## src/rtl/bitrate_stats_pkg.sv

```systemverilog
// bitrate_stats_pkg: default parameters and FSM state type shared by the bitrate statistics collector.
package bitrate_stats_pkg;
    localparam int DEF_COUNTER_WIDTH = 32;
    localparam int DEF_FIFO_DEPTH    = 16;
    localparam int DEF_AVG_LOG2      = 3;
    typedef enum logic {NO_DATA, ACTIVE} state_e;
endpackage

```

## src/rtl/bitrate_stats_collector_fifo.sv

```systemverilog
// sample_fifo: first-word fall-through sample FIFO.
//   clk, reset (sync, active-high), clear (sync soft clear)
//   push/din write a sample; pop removes the head shown on dout
//   count/full/empty report occupancy; dout is 0 while empty
module sample_fifo #(
    parameter int WIDTH = 32,
    parameter int DEPTH = 16,
    localparam int AW = $clog2(DEPTH)
) (
    input  logic             clk,
    input  logic             reset,
    input  logic             clear,
    input  logic             push,
    input  logic             pop,
    input  logic [WIDTH-1:0] din,
    output logic [WIDTH-1:0] dout,
    output logic [AW:0]      count,
    output logic             full,
    output logic             empty
);
    logic [WIDTH-1:0] mem_q [DEPTH];
    logic [AW-1:0]    wr_ptr_q, wr_ptr_d, rd_ptr_q, rd_ptr_d;
    logic [AW:0]      count_q, count_d;
    logic             do_push, do_pop;

    // A pop frees a slot in the same cycle, so a push while full still lands if paired with a pop.
    always_comb begin
        do_pop   = pop && count_q != '0;
        do_push  = push && (count_q != (AW+1)'(DEPTH) || do_pop);
        wr_ptr_d = do_push ? wr_ptr_q + 1'b1 : wr_ptr_q;
        rd_ptr_d = do_pop ? rd_ptr_q + 1'b1 : rd_ptr_q;
        count_d  = count_q + (AW+1)'(do_push) - (AW+1)'(do_pop);
    end

    always_ff @(posedge clk) begin
        if (reset || clear) begin
            wr_ptr_q <= '0;
            rd_ptr_q <= '0;
            count_q  <= '0;
        end else begin
            wr_ptr_q <= wr_ptr_d;
            rd_ptr_q <= rd_ptr_d;
            count_q  <= count_d;
        end
    end

    always_ff @(posedge clk) begin
        if (do_push)
            mem_q[wr_ptr_q] <= din;
    end

    assign empty = count_q == '0;
    assign full  = count_q == (AW+1)'(DEPTH);
    assign count = count_q;
    assign dout  = empty ? '0 : mem_q[rd_ptr_q];
endmodule

```

## src/rtl/bitrate_stats_collector.sv

```systemverilog
// bitrate_stats_collector: buffers bitrate samples and tracks last/min/max/windowed-average statistics.
//   clk, reset (sync, active-high), clear (sync soft clear of everything)
//   sample_valid/sample_bitrate: incoming samples, never back-pressured
//   rd_en/rd_data/fifo_*: FWFT sample FIFO read side and status
//   last/min/max/avg_bitrate, stats_valid, avg_valid: statistics
//   overflow (sticky) and drop_count (saturating) report FIFO drops
module bitrate_stats_collector
    import bitrate_stats_pkg::*;
#(
    parameter int COUNTER_WIDTH = DEF_COUNTER_WIDTH,
    parameter int FIFO_DEPTH    = DEF_FIFO_DEPTH,
    parameter int AVG_LOG2      = DEF_AVG_LOG2
) (
    input  logic                          clk,
    input  logic                          reset,
    input  logic                          sample_valid,
    input  logic [COUNTER_WIDTH-1:0]      sample_bitrate,
    input  logic                          clear,
    input  logic                          rd_en,
    output logic [COUNTER_WIDTH-1:0]      rd_data,
    output logic                          fifo_empty,
    output logic                          fifo_full,
    output logic [$clog2(FIFO_DEPTH):0]   fifo_count,
    output logic [COUNTER_WIDTH-1:0]      last_bitrate,
    output logic [COUNTER_WIDTH-1:0]      min_bitrate,
    output logic [COUNTER_WIDTH-1:0]      max_bitrate,
    output logic [COUNTER_WIDTH-1:0]      avg_bitrate,
    output logic                          stats_valid,
    output logic                          avg_valid,
    output logic                          overflow,
    output logic [15:0]                   drop_count
);
    localparam int ACC_W = COUNTER_WIDTH + AVG_LOG2;

    state_e                   state_q, state_d;
    logic [COUNTER_WIDTH-1:0] last_q, last_d, min_q, min_d, max_q, max_d, avg_q, avg_d;
    logic [ACC_W-1:0]         acc_q, acc_d, sum;
    logic [AVG_LOG2-1:0]      cnt_q, cnt_d;
    logic                     avg_valid_q, avg_valid_d, overflow_q, overflow_d;
    logic [15:0]              drop_q, drop_d;
    logic                     accept, pop, drop;

    assign accept = sample_valid && !clear;
    assign pop    = rd_en && !clear;
    // While full, a sample only reaches the FIFO if a pop frees a slot the same cycle.
    assign drop   = accept && fifo_full && !pop;

    sample_fifo #(.WIDTH(COUNTER_WIDTH), .DEPTH(FIFO_DEPTH)) u_fifo (
        .clk   (clk),
        .reset (reset),
        .clear (clear),
        .push  (accept),
        .pop   (pop),
        .din   (sample_bitrate),
        .dout  (rd_data),
        .count (fifo_count),
        .full  (fifo_full),
        .empty (fifo_empty)
    );

    always_ff @(posedge clk) begin
        if (reset || clear)
            state_q <= NO_DATA;
        else
            state_q <= state_d;
    end

    always_comb begin
        state_d = accept ? ACTIVE : state_q;
    end

    always_comb begin
        stats_valid = state_q == ACTIVE;
    end

    // The first sample after reset/clear seeds min and max regardless of their zeroed contents.
    always_comb begin
        sum         = acc_q + ACC_W'(sample_bitrate);
        last_d      = accept ? sample_bitrate : last_q;
        min_d       = accept && (state_q == NO_DATA || sample_bitrate < min_q) ? sample_bitrate : min_q;
        max_d       = accept && (state_q == NO_DATA || sample_bitrate > max_q) ? sample_bitrate : max_q;
        avg_valid_d = accept && &cnt_q;
        avg_d       = avg_valid_d ? sum[ACC_W-1:AVG_LOG2] : avg_q;
        acc_d       = accept ? (avg_valid_d ? '0 : sum) : acc_q;
        cnt_d       = accept ? cnt_q + 1'b1 : cnt_q;
        overflow_d  = overflow_q || drop;
        drop_d      = drop && drop_q != 16'hFFFF ? drop_q + 16'd1 : drop_q;
    end

    always_ff @(posedge clk) begin
        if (reset || clear) begin
            last_q      <= '0;
            min_q       <= '0;
            max_q       <= '0;
            avg_q       <= '0;
            acc_q       <= '0;
            cnt_q       <= '0;
            avg_valid_q <= 1'b0;
            overflow_q  <= 1'b0;
            drop_q      <= '0;
        end else begin
            last_q      <= last_d;
            min_q       <= min_d;
            max_q       <= max_d;
            avg_q       <= avg_d;
            acc_q       <= acc_d;
            cnt_q       <= cnt_d;
            avg_valid_q <= avg_valid_d;
            overflow_q  <= overflow_d;
            drop_q      <= drop_d;
        end
    end

    assign last_bitrate = last_q;
    assign min_bitrate  = min_q;
    assign max_bitrate  = max_q;
    assign avg_bitrate  = avg_q;
    assign avg_valid    = avg_valid_q;
    assign overflow     = overflow_q;
    assign drop_count   = drop_q;
endmodule

```

## config.mk

```make
export PLATFORM = asap7
export DESIGN_NAME = bitrate_stats_collector
export DESIGN_NICKNAME = d
export VERILOG_FILES = /design/src/rtl/bitrate_stats_pkg.sv /design/src/rtl/bitrate_stats_collector_fifo.sv /design/src/rtl/bitrate_stats_collector.sv
export SDC_FILE = /design/constraint.sdc
export NUM_CORES = 1
export LEC_CHECK = 0
export BUFFER_PORTS_ARGS = -buffer_cell BUFx4_ASAP7_75t_R
export CORE_UTILIZATION = 65
export CORNER = BC
export DETAILED_ROUTE_END_ITERATION = 7
export HOLD_SLACK_MARGIN = 5.0
export PLACE_DENSITY = 0.87
export SYNTH_ARGS = -nofsm -noshare
export SYNTH_HDL_FRONTEND = slang
export SYNTH_SLANG_ARGS = --single-unit
```

## constraint.sdc

```tcl
# times in ps, capacitances in fF
create_clock -name clk -period 750 [get_ports clk]
set_input_delay 225 -clock clk [delete_from_list [all_inputs] [get_ports clk]]
set_output_delay 225 -clock clk [all_outputs]
set_load 1 [all_outputs]
```

## asap7_excerpts/config.mk

```make
# Some lines of asap7/config.mk
# The design's config.mk overrides what is set with ?=.
export DONT_USE_CELLS          = *x1p*_ASAP7* *xp*_ASAP7*
export DONT_USE_CELLS          += SDF* ICG*
export IO_PLACER_H             ?= M4
export IO_PLACER_V             ?= M5
export MIN_ROUTING_LAYER       ?= M2
export MIN_CLK_ROUTING_LAYER   ?= M4
export MAX_ROUTING_LAYER       ?= M7
```

## asap7_excerpts/tech.lef

```lef
# Some lines of asap7/lef/asap7_tech_1x_201209.lef
LAYER M1
  TYPE ROUTING ;
  DIRECTION VERTICAL ;
  PITCH 0.036 ;
  WIDTH 0.018 ;
END M1
LAYER M2
  TYPE ROUTING ;
  DIRECTION HORIZONTAL ;
  WIDTH 0.018 ;
  PITCH 0.045 0.036 ;
END M2
LAYER M3
  TYPE ROUTING ;
  DIRECTION VERTICAL ;
  PITCH 0.036 ;
  WIDTH 0.018 ;
END M3
LAYER M4
  TYPE ROUTING ;
  DIRECTION HORIZONTAL ;
  PITCH 0.048 ;
  WIDTH 0.024 ;
END M4
LAYER M5
  TYPE ROUTING ;
  DIRECTION VERTICAL ;
  PITCH 0.048 ;
  WIDTH 0.024 ;
END M5
LAYER M6
  TYPE ROUTING ;
  DIRECTION HORIZONTAL ;
  PITCH 0.064 ;
  WIDTH 0.032 ;
END M6
LAYER M7
  TYPE ROUTING ;
  DIRECTION VERTICAL ;
  PITCH 0.064 ;
  WIDTH 0.032 ;
  TYPE ROUTING ;
  DIRECTION VERTICAL ;
END M7
# Some lines of asap7/lef/asap7sc7p5t_28_R_1x_220121a.lef
SITE asap7sc7p5t
  CLASS CORE ;
  SIZE 0.054 BY 0.270 ;
END asap7sc7p5t
```

## asap7_excerpts/setRC.tcl

```tcl
# Some lines of asap7/setRC.tcl
# Resistance in kohm and capacitance in fF, per um of wire. Final timing uses extracted values instead.
set_layer_rc -layer M2 -resistance 4.62311E-02 -capacitance 1.84542E-01
set_layer_rc -layer M3 -resistance 3.63251E-02 -capacitance 1.53955E-01
set_layer_rc -layer M4 -resistance 2.03083E-02 -capacitance 1.89434E-01
set_layer_rc -layer M5 -resistance 1.93005E-02 -capacitance 1.71593E-01
set_layer_rc -layer M6 -resistance 1.18619E-02 -capacitance 1.76146E-01
set_layer_rc -layer M7 -resistance 1.25311E-02 -capacitance 1.47030E-01
set_wire_rc -signal -resistance 3.23151E-02 -capacitance 1.73323E-01
set_wire_rc -clock -resistance 5.13971E-02 -capacitance 1.44549E-01
```

## asap7_excerpts/cells.lib

```liberty
/* Parts of the Liberty data used for synthesis and timing (excerpt, values as in the source). It
   holds, for a selection of cell families, the type with the most total area after synthesis (run
   1). Some cells of the worst setup path after layout (run 1) are included. Some of that path's
   arcs have their delay table, with only the index points near the path's slews and loads. Where
   several tables fit an arc's edges, the slowest sets its delay; tables that set no delay on this
   path are left out. All files have the units and conditions of the first. Everything else is left
   out. */
/* asap7/lib/NLDM/asap7sc7p5t_INVBUF_RVT_FF_nldm_220122.lib.gz */
library (asap7sc7p5t_INVBUF_RVT_FF_nldm_211120) {
  delay_model : table_lookup;
  capacitive_load_unit (1,ff);
  leakage_power_unit : "1pW";
  time_unit : "1ps";
  voltage_unit : "1V";
  nom_temperature : 0;
  nom_voltage : 0.77;
  operating_conditions (PVT_0P77V_0C) {
    process : 1;
    temperature : 0;
    voltage : 0.77;
  }
  lu_table_template (delay_template_7x7_x1) {
    variable_1 : input_net_transition;
    variable_2 : total_output_net_capacitance;
  }
  cell (BUFx2_ASAP7_75t_R) {
    area : 0.0729;
    leakage_power () {
      value : 86.9786;
    }
    pin (Y) {
      direction : output;
      function : "A";
    }
    pin (A) {
      direction : input;
      capacitance : 0.577042;
    }
  }
  cell (BUFx3_ASAP7_75t_R) {
    area : 0.08748;
    pin (Y) {
      direction : output;
      function : "A";
      timing () {
        related_pin : "A";
        timing_sense : positive_unate;
        timing_type : combinational;
        cell_fall (delay_template_7x7_x1) {
          index_1 ("5, 10, 20");
          index_2 ("46.08, 92.16");
          values ( \
            "48.2728, 83.9723", \
            "49.9048, 85.5989", \
            "52.977, 88.6855" \
          );
        }
      }
    }
    pin (A) {
      direction : input;
      capacitance : 0.693513;
    }
  }
  cell (BUFx4_ASAP7_75t_R) {
    area : 0.10206;
    pin (Y) {
      direction : output;
      function : "A";
      timing () {
        related_pin : "A";
        timing_sense : positive_unate;
        timing_type : combinational;
        cell_fall (delay_template_7x7_x1) {
          index_1 ("5, 10");
          index_2 ("2.88, 5.76");
          values ( \
            "18.9473, 21.5124", \
            "20.4529, 23.065" \
          );
        }
      }
    }
    pin (A) {
      direction : input;
      capacitance : 0.581966;
    }
  }
  cell (INVx2_ASAP7_75t_R) {
    area : 0.05832;
    pin (Y) {
      direction : output;
      function : "!A";
      timing () {
        related_pin : "A";
        timing_sense : negative_unate;
        timing_type : combinational;
        cell_fall (delay_template_7x7_x1) {
          index_1 ("20, 40, 80, 160");
          index_2 ("1.44, 2.88");
          values ( \
            "7.02784, 9.84565", \
            "8.81972, 12.6278", \
            "10.8972, 15.9492", \
            "13.0908, 19.7824" \
          );
        }
      }
    }
    pin (A) {
      direction : input;
      capacitance : 1.32045;
    }
  }
}
/* asap7/lib/NLDM/asap7sc7p5t_OA_RVT_FF_nldm_211120.lib.gz */
library (asap7sc7p5t_OA_RVT_FF_nldm_211120) {
  lu_table_template (delay_template_7x7_x1) {
    variable_1 : input_net_transition;
    variable_2 : total_output_net_capacitance;
  }
  cell (OA211x2_ASAP7_75t_R) {
    area : 0.11664;
    leakage_power () {
      value : 109.87;
    }
    pin (Y) {
      direction : output;
      function : "(A1 * B * C) + (A2 * B * C)";
      timing () {
        related_pin : "C";
        timing_sense : positive_unate;
        timing_type : combinational;
        when : "(A1 * A2 * B)";
        cell_fall (delay_template_7x7_x1) {
          index_1 ("80, 160, 320");
          index_2 ("1.44, 2.88");
          values ( \
            "51.105, 54.2167", \
            "68.6112, 72.0345", \
            "94.7547, 98.6063" \
          );
        }
      }
    }
    pin (A1) {
      direction : input;
      capacitance : 0.541166;
    }
    pin (A2) {
      direction : input;
      capacitance : 0.570419;
    }
    pin (B) {
      direction : input;
      capacitance : 0.437017;
    }
    pin (C) {
      direction : input;
      capacitance : 0.447261;
    }
  }
}
/* asap7/lib/NLDM/asap7sc7p5t_SIMPLE_RVT_FF_nldm_211120.lib.gz */
library (asap7sc7p5t_SIMPLE_RVT_FF_nldm_250407) {
  lu_table_template (delay_template_7x7) {
    variable_1 : input_net_transition;
    variable_2 : total_output_net_capacitance;
  }
  cell (NAND2x1_ASAP7_75t_R) {
    area : 0.08748;
    cell_leakage_power : 73.0228;
    leakage_power () {
      value : 73.0228;
    }
    pin (Y) {
      direction : output;
      function : "(!A) + (!B)";
    }
    pin (A) {
      direction : input;
      capacitance : 1.07898;
    }
    pin (B) {
      direction : input;
      capacitance : 1.08055;
    }
  }
  cell (OR3x1_ASAP7_75t_R) {
    area : 0.08748;
    pin (Y) {
      direction : output;
      function : "(A) + (B) + (C)";
      timing () {
        related_pin : "B";
        timing_sense : positive_unate;
        timing_type : combinational;
        cell_fall (delay_template_7x7) {
          index_1 ("10, 20, 40");
          index_2 ("0.72, 1.44");
          values ( \
            "20.2748, 22.8326", \
            "22.4748, 25.0305", \
            "25.9875, 28.6273" \
          );
        }
      }
    }
    pin (A) {
      direction : input;
      capacitance : 0.653695;
    }
    pin (B) {
      direction : input;
      capacitance : 0.613187;
    }
    pin (C) {
      direction : input;
      capacitance : 0.646268;
    }
  }
}
/* asap7/lib/NLDM/asap7sc7p5t_SEQ_RVT_FF_nldm_220123.lib */
library (asap7sc7p5t_SEQ_RVT_FF_nldm_220123) {
  lu_table_template (delay_template_7x7) {
    variable_1 : input_net_transition;
    variable_2 : total_output_net_capacitance;
  }
  cell (DFFHQNx1_ASAP7_75t_R) {
    area : 0.2916;
    leakage_power () {
      value : 150.698;
    }
    pin (QN) {
      direction : output;
      function : "IQN";
    }
    pin (CLK) {
      direction : input;
      capacitance : 0.52201;
    }
    pin (D) {
      direction : input;
      capacitance : 0.62135;
    }
    ff (IQN,IQNN) {
      clocked_on : "CLK";
      next_state : "!D";
    }
  }
  cell (DFFHQNx2_ASAP7_75t_R) {
    area : 0.30618;
    pin (QN) {
      direction : output;
      function : "IQN";
      timing () {
        related_pin : "CLK";
        timing_sense : non_unate;
        timing_type : rising_edge;
        cell_rise (delay_template_7x7) {
          index_1 ("10, 20");
          index_2 ("11.52, 23.04");
          values ( \
            "60.8703, 77.5924", \
            "63.422, 80.1542" \
          );
        }
      }
    }
    pin (CLK) {
      direction : input;
      capacitance : 0.521959;
    }
    pin (D) {
      direction : input;
      capacitance : 0.621553;
    }
    ff (IQN,IQNN) {
      clocked_on : "CLK";
      next_state : "!D";
    }
  }
}
```

# Yosys cells after proc, flatten, opt, wreduce, memory -nomap -nowiden
# Memories as Yosys holds them, arrays and structs flattened. A register that Yosys moved wholly into a read port is not among the register bits.
# Cells that the tools add are included.
[word_totals] out_inout_bits=186 n_memories=1 wordCells=53 in_bits=37 ram_bits=512 reg_bits=198
[mem_list] memory="u_fifo.mem_q" words=16 word_bits=32 rd=1 rd_ports_with_merged_regs=1 write_ports=1 line="bitrate_stats_collector_fifo.sv:21" text="logic [WIDTH-1:0] mem_q [DEPTH];"
[op_classes] muxes=6 bitwise_logic=1 addsub=7 magnitude_cmp=2 n_eq_ne=3 n_reduce_logical=20
[op_table] operator="$add A35 B32 Y35" count=1
[op_table] operator="$mux W35" count=1
[op_table] operator="$gt A32 B32 Y1" count=1
[op_table] operator="$lt A32 B32 Y1" count=1
[op_table] operator="$mux W32" count=1
[op_table] operator="$add A16 B1 Y16 const B" count=1
[op_table] operator="$ne A16 B16 Y1 const B" count=1
[op_table] operator="$logic_and A1 B1 Y1" count=10
[op_table] operator="$add A4 B1 Y4 const B" count=2
[op_table] operator="$mux W4" count=2
[op_table] operator="$add A5 B1 Y5" count=1
[op_table] operator="$eq A5 B5 Y1 const B" count=1
[op_table] operator="$logic_not A5 Y1" count=1
[op_table] operator="$logic_or A1 B1 Y1" count=5
[op_table] operator="$ne A5 B5 Y1 const B" count=1
[op_table] operator="$reduce_bool A5 Y1" count=1
[op_table] operator="$sub A5 B1 Y5" count=1
[op_table] operator="$add A3 B1 Y3 const B" count=1
[op_table] operator="$reduce_and A3 Y1" count=1
[op_table] operator="$logic_not A1 Y1" count=2
[op_table] operator="$mux W1" count=2
[op_table] operator="$not A1 Y1" count=1

# Longest topological paths before layout
# Gate-level depths: netlist (run 1).
[depth] word_depth=7 ltp_mapped=12

# Hierarchy
# A second synthesis (run 1) with hierarchy kept.
[hier_totals] hier_cells=4410 hier_area_um2=552.917
[by_module_without_submodules] module="sample_fifo" n_inst=1 area_each_um2=383.614 cells_per_inst=3049 seq_area_each_um2=154.256
[by_module_without_submodules] module="bitrate_stats_collector" n_inst=1 area_each_um2=169.303 cells_per_inst=1361 seq_area_each_um2=53.946

# Worst setup path after synthesis (run 1)
# Ideal clock, no wire load.
[synth_path] path_kind="input-to-reg" from="in sample_bitrate[0]" to="reg avg_q[29] (netlist: avg_bitrate[29])" path_buffers=1 setup_time_ps=10.1 cell_stages=12 arrival_time_ps=453.9 path_slack_ps=286.0 cell_sequence="INVx1 > NOR2x1 > FAx1 > INVx1 > MAJx2 > MAJx2 > AO21x1 > AOI211x1 > OA211x2 > BUFx4f > XNOR2x2 > OA211x2"
[synth_via] elab_chain_cells=1
[synth_rtl] item="start: declaration" line="bitrate_stats_collector.sv:17" text="input logic [COUNTER_WIDTH-1:0] sample_bitrate,"
[synth_rtl] item="$add A35 B32 Y35" line="bitrate_stats_collector.sv:78" text="sum = acc_q + ACC_W'(sample_bitrate);"
[synth_rtl] item="end signal: assignment" line="bitrate_stats_collector.sv:105" text="avg_q <= avg_d;"
[synth_rtl] item="end: declaration" line="bitrate_stats_collector.sv:36" text="logic [COUNTER_WIDTH-1:0] last_q, last_d, min_q, min_d, max_q, max_d, avg_q, avg_d;"
# No other way between the ends.
# A chain may end at the register's enable or synchronous reset.

# Cells and area after synthesis (run 1), for the excerpt's cell types
[synth_cell_usage] cell_type="DFFHQNx1" count=714 total_area_um2=208.202
[synth_cell_usage] cell_type="NAND2x1" count=623 total_area_um2=54.500
[synth_cell_usage] cell_type="OA211x2" count=393 total_area_um2=45.840
[synth_cell_usage] cell_type="BUFx2" count=358 total_area_um2=26.098
[synth_cell_usage] cell_type="OR3x1" count=200 total_area_um2=17.496
[synth_cell_usage] cell_type="BUFx3" count=15 total_area_um2=1.312
[synth_cell_usage] cell_type="types not in the excerpt (35)" count=2071 total_area_um2=184.247
[synth_cell_usage] cell_type="all cells" count=4374 total_area_um2=537.696

# Worst setup path after layout (run 1), arc by arc
# With extracted wires. A load is pins plus wire; the timer also models wire resistance, so a delay can differ from the table's value at that load.
[layout_path_start] path_kind="reg-to-output" launch_clock_arrival_ps=70.6
[layout_path_arcs] cell_type="DFFHQNx2" pins="CLK to QN" edge_in_out="rise to rise" wire_delay_in_ps=0.0 input_transition_ps=13.8 fanout=23 load_cap_fF=17.45 arc_delay_ps=68.5 out_arrival_ps=139.2
[layout_path_arcs] cell_type="INVx2" pins="A to Y" edge_in_out="rise to fall" wire_delay_in_ps=0.9 input_transition_ps=67.0 fanout=2 load_cap_fF=1.55 arc_delay_ps=10.5 out_arrival_ps=150.6
[layout_path_arcs] cell_type="BUFx3" pins="A to Y" edge_in_out="fall to fall" wire_delay_in_ps=0.1 input_transition_ps=15.0 fanout=73 load_cap_fF=52.90 arc_delay_ps=40.3 out_arrival_ps=191.0
[layout_path_arcs] cell_type="OA211x2" pins="C to Y" edge_in_out="fall to fall" wire_delay_in_ps=42.4 input_transition_ps=160.2 fanout=1 load_cap_fF=0.65 arc_delay_ps=66.8 out_arrival_ps=300.2
[layout_path_arcs] cell_type="OR3x1" pins="B to Y" edge_in_out="fall to fall" wire_delay_in_ps=0.0 input_transition_ps=13.8 fanout=1 load_cap_fF=0.95 arc_delay_ps=21.9 out_arrival_ps=322.1
[layout_path_arcs] cell_type="OA211x2" pins="B to Y" edge_in_out="fall to fall" wire_delay_in_ps=0.1 input_transition_ps=11.6 fanout=1 load_cap_fF=0.72 arc_delay_ps=26.2 out_arrival_ps=348.4
[layout_path_arcs] cell_type="OA21x2" pins="A2 to Y" edge_in_out="fall to fall" wire_delay_in_ps=0.1 input_transition_ps=12.2 fanout=1 load_cap_fF=1.05 arc_delay_ps=18.3 out_arrival_ps=366.8
[layout_path_arcs] cell_type="BUFx4" pins="A to Y" edge_in_out="fall to fall" wire_delay_in_ps=0.2 input_transition_ps=7.6 fanout=1 load_cap_fF=1.21 arc_delay_ps=18.2 out_arrival_ps=385.1
[layout_path_end] arrival_time_ps=385.3 required_ps=525.0 path_slack_ps=139.7

==> results of run 1 <==
layer usage:
metal / part of all wire [%] / wire, µm / GRT usage, % / up-vias
M3: 50 / 5830 / 30.6 / 2688
M4: 13 / 1530 / 2.89 / 268
M6: 0.051 / 6 / 0 / 0
M5: 2.5 / 289 / 2.33 / 4
M7: 0 / 0 / 0 / -
M2: 35 / 4050 / 34.2 / 20693
M1: - / - / - / 14381
cells by family after synthesis:
group | count (synthesis) | synth area share, %
buffers and inverters | 878 | 9.26
XOR/XNOR | 107 | 3.20
adder cells (fa/ha/maj) | 19 | 0.491
AND/OR/NAND/NOR | 1434 | 23.7
flip-flops | 714 | 38.7
AO/OA/AOI/OAI | 1222 | 24.7
critical path, delay by kind of cell, from the launching register on:
kind / cells / cell delay [ps]
buffers and inverters: 3 / 69
flip-flops: 1 / 69
AO/OA/AOI/OAI: 3 / 111
AND/OR/NAND/NOR: 1 / 22
cell usage in the layout (no fill, tap or decap), types with 24 or more instances in the layout:
| cell type | count |
|---|---|
| XOR2x2 | 37 |
| DFFHQNx1 | 712 |
| OA21x2 | 384 |
| OA211x2 | 393 |
| AND4x1 | 24 |
| AO21x1 | 296 |
| AND3x1 | 154 |
| INVx1 | 499 |
| AO22x1 | 37 |
| AND2x2 | 171 |
| NAND2x1 | 623 |
| BUFx3 | 28 |
| BUFx4 | 222 |
| BUFx16f | 32 |
| XNOR2x2 | 66 |
| OR2x2 | 66 |
| NOR2x1 | 153 |
| OR3x1 | 196 |
through the flow:
| stage | hold WS [ps] | utilization [%] |
|---|---|---|
| finish | 35.9 | 68.0 |
| global route | 37.2 | 68.0 |
| CTS | 35.8 | 68.0 |
| detailed placement | 35.6 | 66.2 |
| global placement | 35.3 | 66.2 |
| floorplan | 34.4 | - |
worst paths after layout:
kind,end,slack (ps),startpoint,depth (start not counted)
setup / recovery,rd_data[3],140,register,7
hold / removal,avg_bitrate[16]$_SDFFE_PP0P_,36,avg_bitrate[16]$_SDFFE_PP0P_,1
setup reg to reg,u_fifo.mem_q[3][2]$_DFFE_PP_,281,u_fifo.wr_ptr_q[3]$_SDFFE_PP0P_,5
hold reg to reg,avg_bitrate[16]$_SDFFE_PP0P_,36,avg_bitrate[16]$_SDFFE_PP0P_,1
registers in the layout, indices dropped and copies added, names as in the netlist, named ones only:
| register | count |
|---|---|
| u_fifo.mem_q | 512 |
| acc_q | 35 |
| avg_bitrate | 32 |
| last_bitrate | 32 |
| max_bitrate | 32 |
| min_bitrate | 32 |
| drop_count | 16 |
| u_fifo.count | 5 |
| u_fifo.rd_ptr_q | 4 |
| u_fifo.wr_ptr_q | 4 |
| cnt_q | 3 |
| avg_valid | 1 |
| overflow | 1 |
| stats_valid | 1 |
area by class of cell:
cell class,instances,share of cell area (%)
multi-input cells,2782,50.0
flip-flops and latches,714,37.2
inverters,501,3.92
clock buffers,57,2.54
repair buffers,260,4.75
clock inverters,6,0.112
well taps,266,1.39
where the power goes:
part | leakage, µW | switching, µW | internal [µW] | total, µW
registers | 0.107 | 50.8 | 1520 | 1570
clock network | 0.0144 | 507 | 532 | 1040
logic | 0.276 | 187 | 232 | 419
==> impl_metrics.yaml, run 1 <==
cts:
  cts_tree: "done"
  post_cts.repair.setup_buffers: 0
  cts.hold.buffers_added: 0
  clock_path_buffers: 3
  clk_latency_ps: 77
  clk_pin_slew_worst_paths_ps: 14
  cts_resized: 0
  cts.sinks: 714
  cts_buffers: 36
  clockRootBuffer: "BUFx8"
  htreeDepth: 2
drt:
  drcViolationCount: 0
  first_iter_violations: 1081
  wl_um: 11700
  wire_per_inst_um: 2.55
  post_drt_via_cell_ratio: 8.29
  ant_nets: 0
  vias: 38034
  firstDrtPassIters: 4
place:
  place.gp.congestion: 0.604
  preCtsSetupSlack_ps: 146
  dp_hpwl_um: 7660
  io_buffers: 222
  place_inst: 4523
  place_area_um2: 544
synthesis:
  synth_top_cell_by_area: "DFFHQNx1"
  synth.ff_latch_count: 714
  netlist_instances: 4374
  syn_avg_cell_area_um2: 0.123
  yosysSeqAreaShare_pct: 38.7
  synth_top_area_share_pct: 38.7
  synthArstFlopShare_pct: 0
  synth_nets: 4413
  synth.most_common_cell: "DFFHQNx1"
  synth_cell_type_count: 41
  synthTopCellsByCount: "714 x DFFHQNx1, 623 x NAND2x1, 501 x INVx1, 393 x OA211x2, 384 x OA21x2"
  synth_top_flop_cell: "DFFHQNx1"
  netlist_area_um2: 538
  synth.area.top_cells: "DFFHQNx1 39%, NAND2x1 10%, OA211x2 8.5%"
  synth.yosys.warnings: 1
critical_path:
  cp_max_fo: 73
  endpoint_kind: "output port"
  crit_chain: "INVx2 > BUFx3 > OA211x2 > OR3x1 > OA211x2 > OA21x2 > BUFx4"
  start_kind: "register"
  critPathMaxStageDelay_ps: 69
  critPathRequiredTime_ps: 525
  worstPathArrival_ps: 385
  crit_slowest_cell: "DFFHQNx2"
  cp_common_cell: "OA211x2"
  critPathKind: "register to output port"
global_route:
  grt_start_max_net_pins: 80
  track_usage_pct: 14.5
  gr-total-overflow: 0
  grt_pass1_vias: 33632
  grt_pass1_wl_um: 17700
power_and_ir_drop:
  power_uw: 3030
  p_leak_uw: 0.397
  cellPowerDensity_nw_per_um2: 5420
  peakVddDrop_mv: 2.28
layout:
  multi_input_comb_area_um2: 280
  finish.instance_area_um2: 559
  stdcell_count: 4586
  seqCellArea_um2: 208
  drive_above_1_share_pct: 34.5
  fillers: 4051
  nets: 4334
  n_antenna_cell: 0
  synthToLayoutAreaGrowth_pct: 4.00
run_status:
  status: "complete, no violations"
sta:
  worstMarginPinSlew_ps: 248
  setup_viol: 0
  fmax_mhz: 1640
  finalSetupTns_ps: 0
  drv_slew: 0
  timing.final.crit_share_pct: 81.4
  grt_setup_unrepaired: "no"
  relSlewSlack_pct: 22.5
  worst_slack_ps: 140
  clock_skew_ps: 10.8
  finalHoldViolCount: 0
  min_period_ps: 610
floorplanning:
  std_cell_rows: 106
  dieHeight_um: 30.8
  core-area_um2: 822
  ioPinCount: 223
  die_x_um: 30.8
  initial_core_util_pct: 65.4
  fp.dieArea_um2: 946
hold_path:
  hold_path_class: "register to register"
job:
  drv_cap: 0
No activity file was read; power rests on OpenSTA's default activity.
==> run 2, diff against run 1 <==
--- a/config.mk
+++ b/config.mk
@@ -5,12 +5,13 @@
 export SDC_FILE = /design/constraint.sdc
 export NUM_CORES = 1
 export LEC_CHECK = 0
+export ABC_AREA = 1
 export BUFFER_PORTS_ARGS = -buffer_cell BUFx4_ASAP7_75t_R
-export CORE_UTILIZATION = 65
+export CORE_UTILIZATION = 56
 export CORNER = BC
 export DETAILED_ROUTE_END_ITERATION = 7
 export HOLD_SLACK_MARGIN = 5.0
-export PLACE_DENSITY = 0.87
+export PLACE_DENSITY = 0.8
 export SYNTH_ARGS = -nofsm -noshare
 export SYNTH_HDL_FRONTEND = slang
 export SYNTH_SLANG_ARGS = --single-unit
==> constraint.sdc (replaced) <==
# times in ps, capacitances in fF
create_clock -name clk -period 550 [get_ports clk]
set_input_delay 165 -clock clk [delete_from_list [all_inputs] [get_ports clk]]
set_output_delay 165 -clock clk [all_outputs]
set_load 1 [all_outputs]
==> run 2 against run 1 <==
  * Synthesized cell count fell by 2.4%
  * Synthesized area fell by 0.84%
  * Critical endpoint is now rd_data[6]
  * Routed wire length rose by 1.6%
  * Sequential power rose by 33%
  * Cell area rose by 0.10%
  * Core utilization fell by 8.4 points
  * Flip-flop and latch count did not move
  * Combinational power rose by 26%
  * Register-to-register slack got worse by 65 ps
  * Non-clock buffer count rose by 30
  * Cell count fell by 0.24%
  * The flow now finishes with violations (negative setup slack)
  * Highest routed layer is now M5
  * Largest cell class unchanged
  * Total power rose by 34%
==> impl_metrics.yaml, run 2 <==
layout:
  multi_input_comb_area_um2: 281
  drive_above_1_share_pct: 27.1
  largest_reg_flops: 512
  fillers: 4874
  n_antenna_cell: 0
  largest_register: "u_fifo.mem_q"
  layout_commonest_cell: "AO21x1"
  seqCellArea_um2: 208
  synthToLayoutAreaGrowth_pct: 4.99
  final_cell_mix: "776 x AO21x1, 711 x DFFHQNx1, 658 x NAND2x1"
  reg_top3: "u_fifo.mem_q: 512 flops, acc_q: 35 flops"
  nets: 4306
  finish.instance_area_um2: 560
synthesis:
  syn_avg_cell_area_um2: 0.125
  synth.yosys.warnings: 1
  synth_top_cell_by_area: "DFFHQNx1"
  yosysSeqAreaShare_pct: 39.1
  synthArstFlopShare_pct: 0
  synth.area.top_cells: "DFFHQNx1 39%, AO21x1 13%, NAND2x1 11%"
  synthTopCellsByCount: "776 x AO21x1, 714 x DFFHQNx1, 659 x NAND2x1, 538 x OA21x2, 356 x INVx1"
  synth_cell_type_count: 35
  netlist_instances: 4267
  synth.most_common_cell: "AO21x1"
  synth_top_area_share_pct: 39.1
  synth_top_flop_cell: "DFFHQNx1"
  synth.ff_latch_count: 714
  netlist_area_um2: 533
  synth_nets: 4306
cts:
  clk_pin_slew_worst_paths_ps: 18
  htreeDepth: 2
  clk_latency_ps: 76
  clockRootBuffer: "BUFx8"
  cts_buffers: 37
  cts_tree: "done"
  clock_path_buffers: 3
  cts.sinks: 714
  cts.hold.buffers_added: 0
critical_path:
  critPathRequiredTime_ps: 385
  critPathMaxStageDelay_ps: 66
  cp_common_cell: "AO21x1"
  crit_chain: "INVx4 > BUFx24 > AO21x1 > AO21x1 > AO21x1 > AO21x1 > AOI21x1 > BUFx4"
  crit_slowest_cell: "DFFHQNx3"
  path_buf_inv: 3
  reg2regPathDepth: 13
  critPathTopFamily: "compound AO/OA/AOI/OAI gates"
  critPathKind: "register to output port"
  worstPathArrival_ps: 392
  endpoint_kind: "output port"
  r2r_start: "u_fifo.count[2]$_SDFF_PP0_"
  r2r_slack_ps: 217
  cp_max_fo: 107
  start_kind: "register"
  reg2reg_to: "u_fifo.count[4]$_SDFF_PP0_"
sta:
  whs_ps: 35.1
  fmax_mhz: 1800
  finalSetupTns_ps: -18.4
  worst_slack_ps: -6.66
  grt_setup_unrepaired: "no"
  drv_slew: 0
  worstMarginPinSlew_ps: 286
  timing.final.crit_share_pct: 101
  clock_skew_ps: 8.50
  min_period_ps: 557
  finalHoldViolCount: 0
  setup_viol: 5
  relSlewSlack_pct: 10.6
floorplanning:
  dieHeight_um: 32.9
  initial_core_util_pct: 56.8
  core-area_um2: 939
  std_cell_rows: 113
  die_x_um: 32.9
  ioPinCount: 223
  fp.dieArea_um2: 1080
place:
  io_buffers: 222
  preCtsSetupSlack_ps: 89.9
  dp_hpwl_um: 7740
  place_area_um2: 544
  place.gp.congestion: 0.578
global_route:
  grt_start_max_net_pins: 129
  gr-total-overflow: 0
  grt_pass1_wl_um: 18000
  grt_pass1_vias: 33034
  track_usage_pct: 12.9
drt:
  first_iter_violations: 718
  wl_m4_um: 1350
  m2Wirelength_um: 4440
  post_drt_via_cell_ratio: 8.12
  drcViolationCount: 0
  firstDrtPassIters: 4
  vias: 37135
  wire_per_inst_um: 2.60
  wl_m3_um: 5880
  wl_um: 11900
  ant_nets: 0
hold_path:
  min_from: "avg_bitrate[20]$_SDFFE_PP0P_"
  holdPathEnd: "avg_bitrate[20]$_SDFFE_PP0P_"
  hold_depth: 1
  hold_path_class: "register to register"
run_status:
  status: "complete, but fails checks"
  violations: "negative setup slack"
power_and_ir_drop:
  peakVddDrop_mv: 3.59
  cellPowerDensity_nw_per_um2: 7270
  p_leak_uw: 0.394
  power_uw: 4070
job:
  drv_cap: 0
-- run 2: cell families after synthesis --
| logic type | synth area share (%) |
|---|---|
| adders and majority gates | 0.692 |
| DFF | 39.1 |
| and+or+nand+nor | 17.5 |
| AOI/OAI and AO/OA | 31.8 |
| buffers and inverters | 8.21 |
| xor gates and xnor gates | 2.80 |
-- run 2: worst max-delay path by stage --
stage	slack, ps	cells past startpoint	endpoint
after floorplan	156	13	acc_q[18]$_SDFFE_PP0P_
after global placement	92	12	max_bitrate[26]$_SDFFE_PP0P_
after detailed placement	90	12	max_bitrate[25]$_SDFFE_PP0P_
after CTS	18	8	rd_data[18]
after global routing	2	8	rd_data[6]
final	-7	8	rd_data[6]
-- run 2: per-stage QoR --
| stage | std cells | utilization (%) |
|---|---|---|
| 6_report | 4575 | 59.6 |
| 5_1_grt | 4575 | 59.6 |
| 4_1_cts | 4574 | 59.6 |
| 3_5_place_dp | 4510 | 58.0 |
| 3_3_place_gp | 4510 | 58.0 |
| 2_1_floorplan | 4267 | - |
-- run 2: power by group --
part	switching, µW	leakage (µW)	internal [µW]
registers	46.0	0.0980	2040
clock network	695	0.0150	755
logic	273	0.281	254
-- run 2: repair_timing --
action | in CTS | in global routing
hold endpoints to repair | 0 | 0
setup endpoints to repair | 0 | 11
resized for setup | 0 | 1
setup buffers | 0 | 1
-- run 2: layer usage --
layer	GRT usage, %	vias to the layer above	part of all wire, %
M1	-	14003	-
M4	2.35	234	11
M3	27.2	2237	49
M7	0	-	0
M6	0	0	0
M5	1.75	0	2.0
M2	31.3	20661	37
-- run 2: area by class of cell --
cell class                      count  area share, %
Clock inverter                      5         0.0912
Multi-Input combinational cell   2863           50.3
Tap cell                          283           1.47
Inverter                          361           2.86
Sequential cell                   714           37.2
Clock buffer                       59           2.66
Timing Repair Buffer              290           5.45
==> run 3, diff against run 2 <==
--- a/config.mk
+++ b/config.mk
@@ -6,10 +6,10 @@
 export NUM_CORES = 1
 export LEC_CHECK = 0
 export ABC_AREA = 1
-export BUFFER_PORTS_ARGS = -buffer_cell BUFx4_ASAP7_75t_R
-export CORE_UTILIZATION = 56
+export CORE_UTILIZATION = 58
 export CORNER = BC
 export DETAILED_ROUTE_END_ITERATION = 7
+export DONT_BUFFER_PORTS = 1
 export HOLD_SLACK_MARGIN = 5.0
 export PLACE_DENSITY = 0.8
 export SYNTH_ARGS = -nofsm -noshare
==> run 3 against run 2 <==
  * Count of clock-buffer cells in the layout down 2
  * First-iteration DRC count rose by 0.97%
  * The flow finishes with violations (max-slew violations, negative setup slack)
  * Fmax is 0.29% lower
  * Critical endpoint is now rd_data[4]
  * Largest cell class unchanged
  * Critical path type unchanged
  * Combinational power fell by 17%
  * Worst setup slack worse by 1.6 ps
  * Flip-flop and latch count stayed put
==> impl_metrics.yaml, run 3 (synthesis gave the netlist of run 2 again) <==
run_status:
  status: "complete, but fails checks"
  violations: "max-slew violations, negative setup slack"
drt:
  ant_nets: 0
  wire_per_inst_um: 2.69
  first_iter_violations: 725
  wl_m4_um: 1590
  wl_um: 11700
  post_drt_via_cell_ratio: 8.29
  wl_m3_um: 5700
  firstDrtPassIters: 4
  drcViolationCount: 0
  vias: 35997
  m2Wirelength_um: 4100
place:
  place.gp.congestion: 0.596
  dp_hpwl_um: 7690
  place_inst: 4278
  preCtsSetupSlack_ps: 92.6
  place_area_um2: 521
  io_buffers: 0
cts:
  cts_buffers: 37
  cts.hold.buffers_added: 0
  cts_resized: 0
  clk_latency_ps: 76
  clock_path_buffers: 3
  clockRootBuffer: "BUFx8"
  post_cts.repair.setup_buffers: 0
  cts_tree: "done"
  cts.sinks: 714
  clk_pin_slew_worst_paths_ps: 15
  htreeDepth: 2
global_route:
  grtUsagem2_pct: 30.6
  grt_pass1_vias: 32153
  grt_busiest_layer: "M2"
  m4_usage_pct: 4.05
  m3_usage_pct: 27.2
  gr-total-overflow: 0
  grt_start_max_net_pins: 158
  track_usage_pct: 13.2
  grt_pass1_wl_um: 17700
critical_path:
  worstPathArrival_ps: 393
  crit_slowest_cell: "DFFHQNx3"
  critPathKind: "register to output port"
  crit_chain: "INVx3 > BUFx24 > AO21x1 > AO21x1 > AO21x1 > AO21x1 > AOI21x1"
  critPathRequiredTime_ps: 385
  critPathTopFamily: "compound AO/OA/AOI/OAI gates"
  cp_common_cell: "AO21x1"
  cp_max_fo: 116
  start_kind: "register"
  critPathMaxStageDelay_ps: 54
  r2r_slack_ps: 216
  reg2reg_to: "u_fifo.count[4]$_SDFF_PP0_"
  path_buf_inv: 2
  endpoint_kind: "output port"
  r2r_start: "u_fifo.count[2]$_SDFF_PP0_"
  reg2regPathDepth: 13
hold_path:
  hold_path_class: "register to register"
  holdPathEnd: "avg_bitrate[26]$_SDFFE_PP0P_"
  min_from: "avg_bitrate[26]$_SDFFE_PP0P_"
  hold_depth: 1
power_and_ir_drop:
  cellPowerDensity_nw_per_um2: 7460
  p_int_uw: 3040
  p_leak_uw: 0.373
  seqPwrFrac_pct: 52.1
  p_comb_share_pct: 10.9
  power_frac_clock_pct: 37.0
  p_sw_uw: 975
  power_switching_share_pct: 24.3
  peakVddDrop_mv: 4.10
floorplanning:
  dieHeight_um: 32.3
  die_x_um: 32.3
  std_cell_rows: 111
  ioPinCount: 223
  fp.dieArea_um2: 1040
  core-area_um2: 906
  initial_core_util_pct: 58.8
sta:
  grt_setup_unrepaired: "no"
  whs_ps: 35.2
  min_period_ps: 558
  relSlewSlack_pct: -6.28
  finalHoldViolCount: 0
  worstMarginPinSlew_ps: 340
  drv_slew: 27
  fmax_mhz: 1790
  finalSetupTns_ps: -21.6
  setup_viol: 4
  timing.final.crit_share_pct: 102
  worst_slack_ps: -8.26
  clock_skew_ps: 8.94
job:
  drv_cap: 0
layout:
  layout_commonest_cell: "AO21x1"
  final_cell_mix: "776 x AO21x1, 711 x DFFHQNx1, 658 x NAND2x1"
  largest_reg_flops: 512
  synthToLayoutAreaGrowth_pct: 0.782
  n_antenna_cell: 0
  nets: 4078
  reg_top3: "u_fifo.mem_q: 512 flops, acc_q: 35 flops"
  drive_above_1_share_pct: 23.0
  finish.instance_area_um2: 537
  largest_register: "u_fifo.mem_q"
  stdcell_count: 4343
-- run 3: metal layers --
metal / part of all wire, % / vias up
M7: 0 / -
M6: 0 / 0
M5: 2.5 / 0
M4: 14 / 250
M3: 49 / 2290
M2: 35 / 19909
M1: - / 13548
-- run 3: how the worst max path moves through the flow --
stage,cells past startpoint,to,slack [ps]
6_report,7,rd_data[4],-8
5_1_grt,7,rd_data[9],18
4_1_cts,7,rd_data[9],42
3_5_place_dp,9,acc_q[10]$_SDFFE_PP0P_,93
3_3_place_gp,9,acc_q[10]$_SDFFE_PP0P_,94
2_1_floorplan,13,acc_q[18]$_SDFFE_PP0P_,156
-- run 3: final cells by class --
cell class,count,area (µm²)
Fill cell,4587,369
Clock inverter,8,1.05
Clock buffer,57,15.1
Tap cell,278,8.11
Sequential cell,714,208
Inverter,361,16.0
Multi-Input combinational cell,2863,281
Timing Repair Buffer,62,7.46
-- run 3: worst register-to-register path, stage delays in order (launching register included) --
cell      delay (ps)
DFFHQNx1          53
AND2x4            22
NAND2x2            8
INVx1             10
AND3x2            53
NOR2x2            28
NAND2x1           24
AND2x2            21
NOR2x1            13
FAx1              33
AOI21x1           12
AO21x1            21
AOI21x1           10
OA21x2            19
-- run 3: power groups by stage --
stage	clock [µW]	sequential [µW]	combinational, µW
2_1_floorplan	0	2160	431
3_3_place_gp	0	2160	431
3_5_place_dp	0	2160	435
4_1_cts	1480	2090	436
5_1_grt	1530	2090	455
6_report	1480	2090	437
-- run 3: through the flow --
stage	utilization [%]	power [µW]
6_report	59.3	4010
5_1_grt	59.3	4080
4_1_cts	59.3	4010
3_5_place_dp	57.5	2600
3_3_place_gp	57.5	2590
2_1_floorplan	-	2590
